--- config.mk ---
export PLATFORM = ihp-sg13g2
export DESIGN_NAME = text_cell_fetch
export DESIGN_NICKNAME = d
export VERILOG_FILES = /design/src/rtl/text_cell_fetch.sv
export SDC_FILE = /design/constraint.sdc
export NUM_CORES = 1
export LEC_CHECK = 0
export BUFFER_PORTS_ARGS = -buffer_cell sg13g2_buf_2
export CAP_MARGIN = 5
export CORE_ASPECT_RATIO = 1.25
export CORE_MARGIN = 25
export CORE_UTILIZATION = 44
export DETAILED_ROUTE_END_ITERATION = 10
export PLACE_DENSITY_LB_ADDON = 0.25
export SETUP_SLACK_MARGIN = 0.1
export SYNTH_ARGS = -nofsm -noshare
export SYNTH_HDL_FRONTEND = slang
export SYNTH_SLANG_ARGS = --single-unit
export TNS_END_PERCENT = 5
--- constraint.sdc ---
create_clock -name clk -period 5 [get_ports clk]
set_input_delay 1 -clock clk [delete_from_list [all_inputs] [get_ports clk]]
set_output_delay 1 -clock clk [all_outputs]
set_load 0.03 [all_outputs]
--- src/rtl/text_cell_fetch.sv ---
// text_cell_fetch: reads each text cell's char and attr bytes from VRAM one cell ahead of display
// and presents them, with the glyph row, for the 8 clocks of that cell.
module text_cell_fetch #(
  parameter int H_TOTAL = 800,
  parameter int H_VISIBLE = 640,
  parameter int V_TOTAL = 525,
  parameter int V_VISIBLE = 480,
  parameter int COLS = 80,
  parameter int ROWS = 30,
  parameter logic [12:0] BASE_ADDR = 13'd0
) (
  input  logic        clk,
  input  logic        nrst,
  input  logic [9:0]  hcount,
  input  logic [9:0]  vcount,
  output logic [12:0] readoutAddr,
  input  logic [7:0]  readoutData,
  output logic [7:0]  charCode,
  output logic [7:0]  attrData,
  output logic [3:0]  glyphRow,
  output logic        cellStart
);
  localparam int VIS_W = H_VISIBLE < COLS * 8 ? H_VISIBLE : COLS * 8;
  localparam int VIS_H = V_VISIBLE < ROWS * 16 ? V_VISIBLE : ROWS * 16;
  localparam logic [9:0] HT_M1 = 10'(H_TOTAL - 1);
  localparam logic [9:0] VT_M1 = 10'(V_TOTAL - 1);
  localparam logic [9:0] PRE_H = 10'(H_TOTAL - 8);
  localparam logic [9:0] LAST_H = 10'(VIS_W - 8);
  localparam logic [9:0] VIS_L = 10'(VIS_H);

  typedef struct packed {
    logic       act;
    logic [9:0] line;
    logic [6:0] col;
  } win_t;

  // The last 8 clocks of a line fetch cell 0 of the following line.
  function automatic win_t win_of(input logic [9:0] h, input logic [9:0] v);
    win_t w;
    logic pre;
    pre = h >= PRE_H;
    w.line = pre ? (v == VT_M1 ? 10'd0 : v + 10'd1) : v;
    w.col = pre ? 7'd0 : h[9:3] + 7'd1;
    w.act = (pre || h < LAST_H) && w.line < VIS_L;
    return w;
  endfunction

  function automatic logic [12:0] char_addr(input logic [5:0] row, input logic [6:0] col);
    logic [11:0] idx;
    idx = {row, 6'd0} + {2'd0, row, 4'd0} + {5'd0, col};
    return BASE_ADDR + {idx, 1'b0};
  endfunction

  logic [9:0]  hn, vn;
  win_t        nxt;
  logic        load_char, grab_char, emit;
  logic [12:0] addr_q, addr_d;
  logic        fetch_q, fetch_d;
  logic [7:0]  stage_q, stage_d;
  logic [3:0]  pend_row_q, pend_row_d;
  logic [7:0]  char_q, char_d;
  logic [7:0]  attr_q, attr_d;
  logic [3:0]  row_q, row_d;
  logic        start_q, start_d;

  assign hn = hcount == HT_M1 ? 10'd0 : hcount + 10'd1;
  assign vn = hcount != HT_M1 ? vcount : vcount == VT_M1 ? 10'd0 : vcount + 10'd1;
  assign nxt = win_of(hn, vn);

  // fetch_q marks a window whose char address was loaded out of reset, so no partial cell is emitted.
  always_comb begin
    load_char = nxt.act && hn[2:0] == 3'd0;
    grab_char = fetch_q && hcount[2:0] == 3'd3;
    emit = fetch_q && hcount[2:0] == 3'd7;
    addr_d = load_char ? char_addr(nxt.line[9:4], nxt.col) : grab_char ? addr_q + 13'd1 : addr_q;
    fetch_d = load_char ? 1'b1 : emit ? 1'b0 : fetch_q;
    pend_row_d = load_char ? nxt.line[3:0] : pend_row_q;
    stage_d = grab_char ? readoutData : stage_q;
    char_d = emit ? stage_q : char_q;
    attr_d = emit ? readoutData : attr_q;
    row_d = emit ? pend_row_q : row_q;
    start_d = emit;
  end

  always_ff @(posedge clk or negedge nrst) begin
    if (!nrst) begin
      addr_q <= '0;
      fetch_q <= 1'b0;
      pend_row_q <= '0;
      stage_q <= '0;
      char_q <= '0;
      attr_q <= '0;
      row_q <= '0;
      start_q <= 1'b0;
    end else begin
      addr_q <= addr_d;
      fetch_q <= fetch_d;
      pend_row_q <= pend_row_d;
      stage_q <= stage_d;
      char_q <= char_d;
      attr_q <= attr_d;
      row_q <= row_d;
      start_q <= start_d;
    end
  end

  assign readoutAddr = addr_q;
  assign charCode = char_q;
  assign attrData = attr_q;
  assign glyphRow = row_q;
  assign cellStart = start_q;
endmodule

; ---- Word-level counts from Yosys, hierarchy flattened
; Index checks and enable logic that the tools add are counted.
[word_totals]
wordCells = 42
out_inout_bits = 34
ff_bits = 47
inputBits = 30
[op_classes]
magnitude_cmp = 3
muxes = 10
n_addsub = 7
n_reduce_logical = 8
n_eq_ne = 6
[op_table]
columns = cell, count
row1 = $mux 10, 5
row2 = $add 10x1->10 const B, 3
row3 = $eq 10x10->1 const B, 3
row4 = $mux 13, 2
row5 = $add 13x1->13 const B, 1
row6 = $add 12x10->12, 1
row7 = $add 12x7->12, 1
row8 = $ge 10x10->1 const B, 1
row9 = $lt 10x10->1 const B, 1
row10 = $lt 10x9->1 const B, 1
row11 = $ne 10x10->1 const B, 1
row12 = $add 7x1->7 const B, 1
row13 = $mux 7, 1
row14 = $logic_and 1x1->1, 4
row15 = $reduce_bool 2->1, 2
row16 = $eq 3x2->1 const B, 1
row17 = $eq 3x3->1 const B, 1
row18 = $logic_not 3->1, 1
row19 = $mux 1, 2
row20 = $logic_or 1x1->1, 1

; ---- Depth between registers and ports, before layout
; Gate-level depths: netlist (run 1).
[logic_depth]
ltp_word = 10
ltp_mapped = 18

; ---- Worst setup path after synthesis (run 1)
; Ideal clock, no wire load.
[synth_timing]
kind = input port to flip-flop
from = in hcount[3]
to = reg addr_q[12], in the netlist readoutAddr[12]
path_slack_ns = 1.982
t_arrival_ns = 2.899
setup_ns = 0.119
stages = 18
n_path_buf = 6
cell_sequence = buf_8 and2_2 buf_8 and2_1 buf_8 a221oi_1 and3_1 buf_8 a21o_1 buf_4 a221oi_1 or4_1 a221oi_1 buf_4 o21ai_1 nand4_1 nor3_2 a21o_1
[synth_between]
elab_chain_cells = 9
word_cells_on_any_way = 22
classes_between = add/sub (5) / order compare (3) / eq/ne (3) / mux (6) / reduce/logical (5)
[synth_lines]
columns = item, line
row1 = from (decl), 14  ; input logic [9:0] hcount,
row2 = branches (longest 9 deep; another with $add 12x10->12), -
row3 = to (signal assigned), 96  ; addr_q <= addr_d;
row4 = to (decl), 57  ; logic [12:0] addr_q, addr_d;
; Several ways; the timed one is not identified.
; A chain may end at the register's enable or synchronous reset.

; ---- Worst setup path in the final report (run 1)
[layout_timing]
from = in hcount[0]
to = reg pend_row_q[2]
[layout_between]
elab_chain_cells = 8
word_cells_on_any_way = 16
classes_between = add/sub (2) / order compare (3) / eq/ne (3) / mux (4) / reduce/logical (4)
[layout_lines]
columns = item, line
row1 = branches (longest 8 deep; another with $add 10x1->10), -
row2 = to (signal assigned), 98  ; pend_row_q <= pend_row_d;
row3 = to (decl), 60  ; logic [3:0] pend_row_q, pend_row_d;
; Several ways; the timed one is not identified.

==> impl_metrics.yaml, run 1 <==
clock_network:
  clockBufferDepth: 2
  numCtsBuffers: 9
  cts_tree: "done"
  cts_hold_buf: 0
  clk_latency_ns: 0.23
  h-tree-depth: 3
  postCtsSetupBuffers: 0
  clockRootBuffer: "buf_4"
  cts_sinks: 47
  cts_resized: 0
  clkTransAtPathRegs_ns: 0.05
cells_and_area:
  fillerInstances: 801
  insertedDiodeCount: 0
  syn_to_final_growth_pct: 7.67
  drive_gt1_frac: 0.178
  finalNetCount: 480
worst_setup_path:
  r2r_slack_ns: 3.16
  reg2regPathDepth: 9
  r2r_end: "readoutAddr[12]$_DFFE_PN0P_"
  crit_fanout: 8
  startpoint_type: "primary input"
  path_class: "in2reg"
  crit_arrival_ns: 3.71
  worstReg2RegStart: "fetch_q$_DFFE_PN0P_"
  cp-end-kind: "flop"
  required_ns: 5.11
floorplan:
  rows: 34
  tap_cells: 0
  die_w_um: 155
  dieArea_um2: 28100
  pin_count: 64
  core-area_um2: 13400
  start_util: 0.452
  die_h_um: 181
timing:
  finalSetupViolations: 0
  slew_viol_final: 0
  relSlewSlack: 0.856
  fmax_mhz: 278
  drv_fanout: 0
  finalCritPeriodShare: 0.720
  rsz0062_at_grt: "no"
  hold_viol: 0
  worstMarginPinSlew_ns: 0.360
  setup_ws_ns: 1.40
  tns_ns: 0
  min_period_ns: 3.60
  skew_ns: 0.00581
placed_design:
  post-place-ws_ns: 1.20
  io_buffers: 63
  dp_hpwl_um: 9820
  place_congestion: 0.535
pwr:
  power_switching_w: 0.000328
  p_int_w: 0.000909
  seq_power_share: 0.602
  p_sw_frac: 0.265
  leakage_nw: 460
  pwr-share-clk: 0.116
  ir_drop_uv: 1740
  combPwrFrac: 0.282
  power.density_nw_per_um2: 189
grt:
  grt_pass1_wl_um: 19100
  grt.total_usage: 0.0587
  grt_max_degree: 9
  antenna_found_initial: 0
  grt_pass1_vias: 2897
  grt-ovfl-total: 0
drt:
  firstDrtPassIters: 4
  dr_total_vias: 2886
  drtIter0Drc: 249
  drt-metal2-wl_um: 6560
  wirelength_um: 11900
  drc: 0
  metal3_length_um: 5050
  wl_metal4_um: 265
  wl_per_cell_um: 26.4
  ant_nets: 0
  vias_per_cell: 6.43
synthesis:
  syn_nets: 411
  synthTopCellsByArea: "dfrbpq_1 38%, mux2_1 11%, xnor2_1 5.5%, buf_8 4.3%, a21oi_1 3.9%"
  synth-main-ff-cell: "dfrbpq_1"
  yosysTopAreaCellShare: 0.379
  ys_seq_elements: 47
  syn-cell-area_um2: 6080
  ys_types: 34
  yosysMostFrequentCell: "dfrbpq_1"
  syn-mean-instance-area_um2: 16.0
  yosysTopAreaCell: "dfrbpq_1"
  yosysWarnings: 1
  syn_inst: 381
  synth_common_cells: "47 x dfrbpq_1, 36 x mux2_1, 27 x nand2_1"
  ys_seq_area_frac: 0.379
min_path:
  whs_path_depth: 2
  hold_class: "reg2reg"
  hp-start: "pend_row_q[1]$_DFFE_PN0P_"
  min_to: "pend_row_q[1]$_DFFE_PN0P_"
outcome:
  outcome: "finished, final reports clean"
flow_run:
  cap_violations: 0
[state kept, by name (all words and copies together) (netlist names)]
name         flops
fetch_q          1
stage_q          8
cellStart        1
glyphRow         4
attrData         8
charCode         8
pend_row_q       4
readoutAddr     13
[cell type report]
class | count | area [um^2] | area share
Inverter | 17 | 92.5 | 0.0141
Clock inverter | 1 | 5.44 | 0.000831
Timing Repair Buffer | 92 | 782 | 0.119
Multi-Input combinational cell | 283 | 3230 | 0.494
Clock buffer | 9 | 131 | 0.0200
Sequential cell | 47 | 2300 | 0.352
[cells by family (layout without fill, tap and decap cells)]
| group | Yosys count | count (layout) | synth area share |
|---|---|---|---|
| AOI/OAI and AO/OA | 66 | 66 | 0.111 |
| xor gates and xnor gates | 34 | 34 | 0.0812 |
| buffers and inverters | 51 | 119 | 0.0895 |
| DFF | 47 | 47 | 0.379 |
| muxes | 37 | 37 | 0.111 |
| and+or+nand+nor | 146 | 146 | 0.229 |
[per-layer routing]
layer	vias to the layer above	global-route usage	share of wire
Metal2	1307	0.156	0.55
Metal3	68	0.0859	0.43
Metal1	1511	-	-
Metal5	-	0	0
Metal4	0	0	0.022
[critical path, cell delays in order]
cell and delay (ns):
buf_2 0.07, and3_1 0.23, buf_1 0.20, nand4_1 0.17
a21oi_1 0.19, and3_1 0.18, a21oi_1 0.17, nor3_2 0.22
nand4_1 0.17, xnor2_1 0.12, nand2_1 0.06, nand4_1 0.30
buf_1 0.18, buf_1 0.15, buf_1 0.15, mux2_1 0.14
[worst max path at each step]
stage / from / endpoint / slack [ns] / cells after the start
global placement: hcount[0] / pend_row_q[2]$_DFFE_PN0P_ / 1.33 / 16
detailed placement: hcount[0] / pend_row_q[2]$_DFFE_PN0P_ / 1.20 / 16
finish: hcount[0] / pend_row_q[2]$_DFFE_PN0P_ / 1.40 / 16
floorplan: hcount[3] / readoutAddr[12]$_DFFE_PN0P_ / 1.98 / 18
CTS: hcount[0] / pend_row_q[2]$_DFFE_PN0P_ / 1.43 / 16
global route: hcount[0] / pend_row_q[2]$_DFFE_PN0P_ / 1.14 / 16
[stage by stage]
stage	instances	hold WS [ns]	cell area, um^2	util	power [W]
floorplan	381	0.262	6080	-	0.000977
global placement	439	0.289	6410	0.477	0.00110
detailed placement	439	0.289	6410	0.477	0.00111
CTS	449	0.301	6550	0.487	0.00125
global route	449	0.330	6550	0.487	0.00130
finish	449	0.297	6550	0.487	0.00124
[power groups by stage]
stage	combinational (W)	sequential [W]	clock (W)
2_1_floorplan	0.000141	0.000836	0
3_3_place_gp	0.000353	0.000748	0
3_5_place_dp	0.000356	0.000754	0
4_1_cts	0.000358	0.000748	0.000147
5_1_grt	0.000381	0.000760	0.000160
6_report	0.000349	0.000745	0.000143
[cell usage in the layout (no fill, tap or decap)]
master / instances
and4_1: 3
a21oi_1: 26
nand4_1: 18
mux2_2: 1
nor4_1: 3
xor2_1: 11
a22oi_1: 1
and3_2: 1
or3_1: 1
buf_2: 63
and3_1: 12
or3_2: 1
nor3_2: 3
xnor2_1: 23
and2_2: 1
nand2_1: 27
dfrbpq_1: 47
o21ai_1: 22
and4_2: 1
inv_1: 18
buf_4: 9
nor2_1: 21
nor2b_1: 9
and2_1: 6
a221oi_1: 7
or4_1: 1
nand3b_1: 2
buf_1: 29
nor3_1: 17
nand2b_1: 1
mux2_1: 36
nand3_1: 18
a21o_1: 10
Note: power is estimated with default switching activity, not from simulation.
==> run 2, diff against run 1 <==
--- a/config.mk
+++ b/config.mk
@@ -5,6 +5,7 @@
 export SDC_FILE = /design/constraint.sdc
 export NUM_CORES = 1
 export LEC_CHECK = 0
+export ABC_AREA = 1
 export BUFFER_PORTS_ARGS = -buffer_cell sg13g2_buf_2
 export CAP_MARGIN = 5
 export CORE_ASPECT_RATIO = 1.25
==> constraint.sdc (replaced) <==
create_clock -name clk -period 2.95 [get_ports clk]
set_input_delay 0.59 -clock clk [delete_from_list [all_inputs] [get_ports clk]]
set_output_delay 0.59 -clock clk [all_outputs]
set_load 0.03 [all_outputs]
==> run 2 against run 1 <==
Against the previous run:
- worst setup slack worse by 1.1 ns
- first-iteration DRC count is 41% lower
- via count is 9.2% higher
- largest power group unchanged
==> impl_metrics.yaml, run 2 <==
outcome:
  outcome: "finished, final reports clean"
clock_network:
  h-tree-depth: 3
  clk_latency_ns: 0.23
  cts_tree: "done"
  clkTransAtPathRegs_ns: 0.04
  cts_hold_buf: 0
  clockRootBuffer: "buf_4"
  clockBufferDepth: 2
  numCtsBuffers: 9
  cts_sinks: 47
timing:
  rsz0062_at_grt: "yes"
  setup_ws_ns: 0.258
  slew_viol_final: 0
  drv_fanout: 0
  finalCritPeriodShare: 0.913
  hold_viol: 0
  relSlewSlack: 0.780
  fmax_mhz: 371
  finalSetupViolations: 0
  min_period_ns: 2.69
  hold_slack_ns: 0.294
  worstMarginPinSlew_ns: 0.552
  skew_ns: 0.00775
worst_setup_path:
  r2r_slack_ns: 0.91
  crit_arrival_ns: 2.80
  path_class: "in2reg"
  r2r_end: "readoutAddr[12]$_DFFE_PN0P_"
  startpoint_type: "primary input"
  worstReg2RegStart: "readoutAddr[0]$_DFFE_PN0P_"
  crit_fanout: 6
  reg2regPathDepth: 19
  cp-end-kind: "flop"
  required_ns: 3.06
floorplan:
  die_w_um: 153
  tap_cells: 0
  die_h_um: 179
  dieArea_um2: 27300
  rows: 33
  core-area_um2: 12800
  start_util: 0.457
  pin_count: 64
min_path:
  whs_path_depth: 2
  min_to: "pend_row_q[3]$_DFFE_PN0P_"
  hp-start: "pend_row_q[3]$_DFFE_PN0P_"
  hold_class: "reg2reg"
pwr:
  power_switching_w: 0.000696
  leakage_nw: 384
  p_int_w: 0.00163
  ir_drop_uv: 3630
  p_sw_frac: 0.299
  power.density_nw_per_um2: 331
  seq_power_share: 0.568
  combPwrFrac: 0.326
  pwr-share-clk: 0.106
grt:
  grt_max_degree: 9
  grt-ovfl-total: 0
  grt_pass1_vias: 3161
  grt_pass1_wl_um: 18900
  grt.total_usage: 0.0593
  antenna_found_initial: 0
cells_and_area:
  insertedDiodeCount: 0
  final_cell_area_um2: 7030
  drive_gt1_frac: 0.217
  finalNetCount: 611
  largest_reg_flops: 13
  syn_to_final_growth_pct: 20.6
  fillerInstances: 779
  final_common_cell: "buf_1"
  ff_latch_area_um2: 2300
  final_cells: 580
  multi_input_area_um2: 3060
  final_util: 0.551
  layout_common_cells: "73 x buf_1, 67 x nand2_1, 66 x buf_2, 59 x inv_1, 48 x nor2_1"
drt:
  dr_total_vias: 3151
  drtIter0Drc: 147
  ant_nets: 0
  firstDrtPassIters: 5
  wl_metal4_um: 125
  wirelength_um: 11900
  vias_per_cell: 5.43
  wl_per_cell_um: 20.5
  topRoutingLayerUsed: "Metal5"
  metal3_length_um: 4610
  drc: 0
  drt-metal2-wl_um: 7170
synthesis:
  ys_seq_area_frac: 0.395
  syn-cell-area_um2: 5830
  synthTopCellsByArea: "dfrbpq_1 39%, nand2_1 8.6%, nor2_1 6.3%, a21oi_1 5.6%, inv_1 5.4%"
  ys_seq_elements: 47
  syn-mean-instance-area_um2: 13.2
  syn_inst: 442
  ys_types: 32
  yosysTopAreaCell: "dfrbpq_1"
  yosysWarnings: 1
  synth-main-ff-cell: "dfrbpq_1"
  syn_nets: 472
  yosysMostFrequentCell: "nand2_1"
  synth_common_cells: "69 x nand2_1, 58 x inv_1, 51 x nor2_1"
  yosysTopAreaCellShare: 0.395
flow_run:
  cap_violations: 0
placed_design:
  placed_area_um2: 6670
  io_buffers: 63
  post-place-ws_ns: -0.0274
  place_inst: 543
  dp_hpwl_um: 9670
  place_congestion: 0.520
-- run 2: logic make-up (layout without fill, tap and decap cells) --
family / after synthesis / count (layout) / synth area share
AND/OR/NAND/NOR: 219 / 219 / 0.328
buffers and inverters: 77 / 215 / 0.0859
AO/OA/AOI/OAI: 70 / 70 / 0.114
flip-flops: 47 / 47 / 0.395
XOR/XNOR: 21 / 21 / 0.0523
multiplexers: 8 / 8 / 0.0249
-- run 2: metal layers --
layer   vias up  track usage
Metal3       27       0.0821
Metal5        -            0
Metal2     1382        0.166
Metal4        2            0
Metal1     1740            -
-- run 2: area by class of cell --
cell class / count / area share
clock buffers: 9 / 0.0186
clock inverters: 1 / 0.000774
inverters: 64 / 0.0516
multi-input cells: 318 / 0.434
flip-flops and latches: 47 / 0.327
repair buffers: 141 / 0.167
-- run 2: how the worst max path moves through the flow --
stage | start | to | slack (ns) | cells after the start
6_report | hcount[0] | readoutAddr[11]$_DFFE_PN0P_ | 0.26 | 24
3_5_place_dp | hcount[0] | readoutAddr[11]$_DFFE_PN0P_ | -0.03 | 23
3_3_place_gp | hcount[2] | readoutAddr[11]$_DFFE_PN0P_ | -0.005 | 23
2_1_floorplan | hcount[4] | readoutAddr[11]$_DFFE_PN0P_ | 0.37 | 24
5_1_grt | hcount[0] | readoutAddr[11]$_DFFE_PN0P_ | 0.06 | 26
4_1_cts | hcount[0] | readoutAddr[11]$_DFFE_PN0P_ | 0.22 | 23
-- run 2: critical path, stage by stage --
cell and delay, ns:
buf_2 0.06, nand2_2 0.06, nor3_2 0.18, buf_1 0.12
nand2_2 0.09, xnor2_1 0.14, nor2_2 0.07, nand3_1 0.16
nor3_2 0.17, buf_1 0.11, nand2_2 0.07, nand2_1 0.05
nand2_1 0.08, nand2_1 0.07, nand3_1 0.13, a21oi_2 0.13
buf_1 0.09, o21ai_1 0.06, nand2_1 0.06, nand2_1 0.07
nand2_2 0.04, nand3_1 0.09, nand2_2 0.06, a21oi_2 0.05
-- run 2: repair_timing --
action	CTS	global route
setup endpoints to repair	0	13
setup buffers	0	27
resized for setup	0	8
-- run 2: power groups by stage --
stage	combinational [W]	sequential [W]	clock (W)
after floorplan	0.000291	0.00151	0
after global placement	0.000752	0.00132	0
after detailed placement	0.000762	0.00133	0
after CTS	0.000767	0.00133	0.000251
after global routing	0.000832	0.00135	0.000274
final	0.000758	0.00132	0.000247
-- run 2: stage by stage --
stage	total power, W	setup TNS [ns]
5_1_grt	0.00245	0
3_3_place_gp	0.00208	-0.00548
3_5_place_dp	0.00210	-0.0274
2_1_floorplan	0.00180	0
4_1_cts	0.00234	0
6_report	0.00233	0
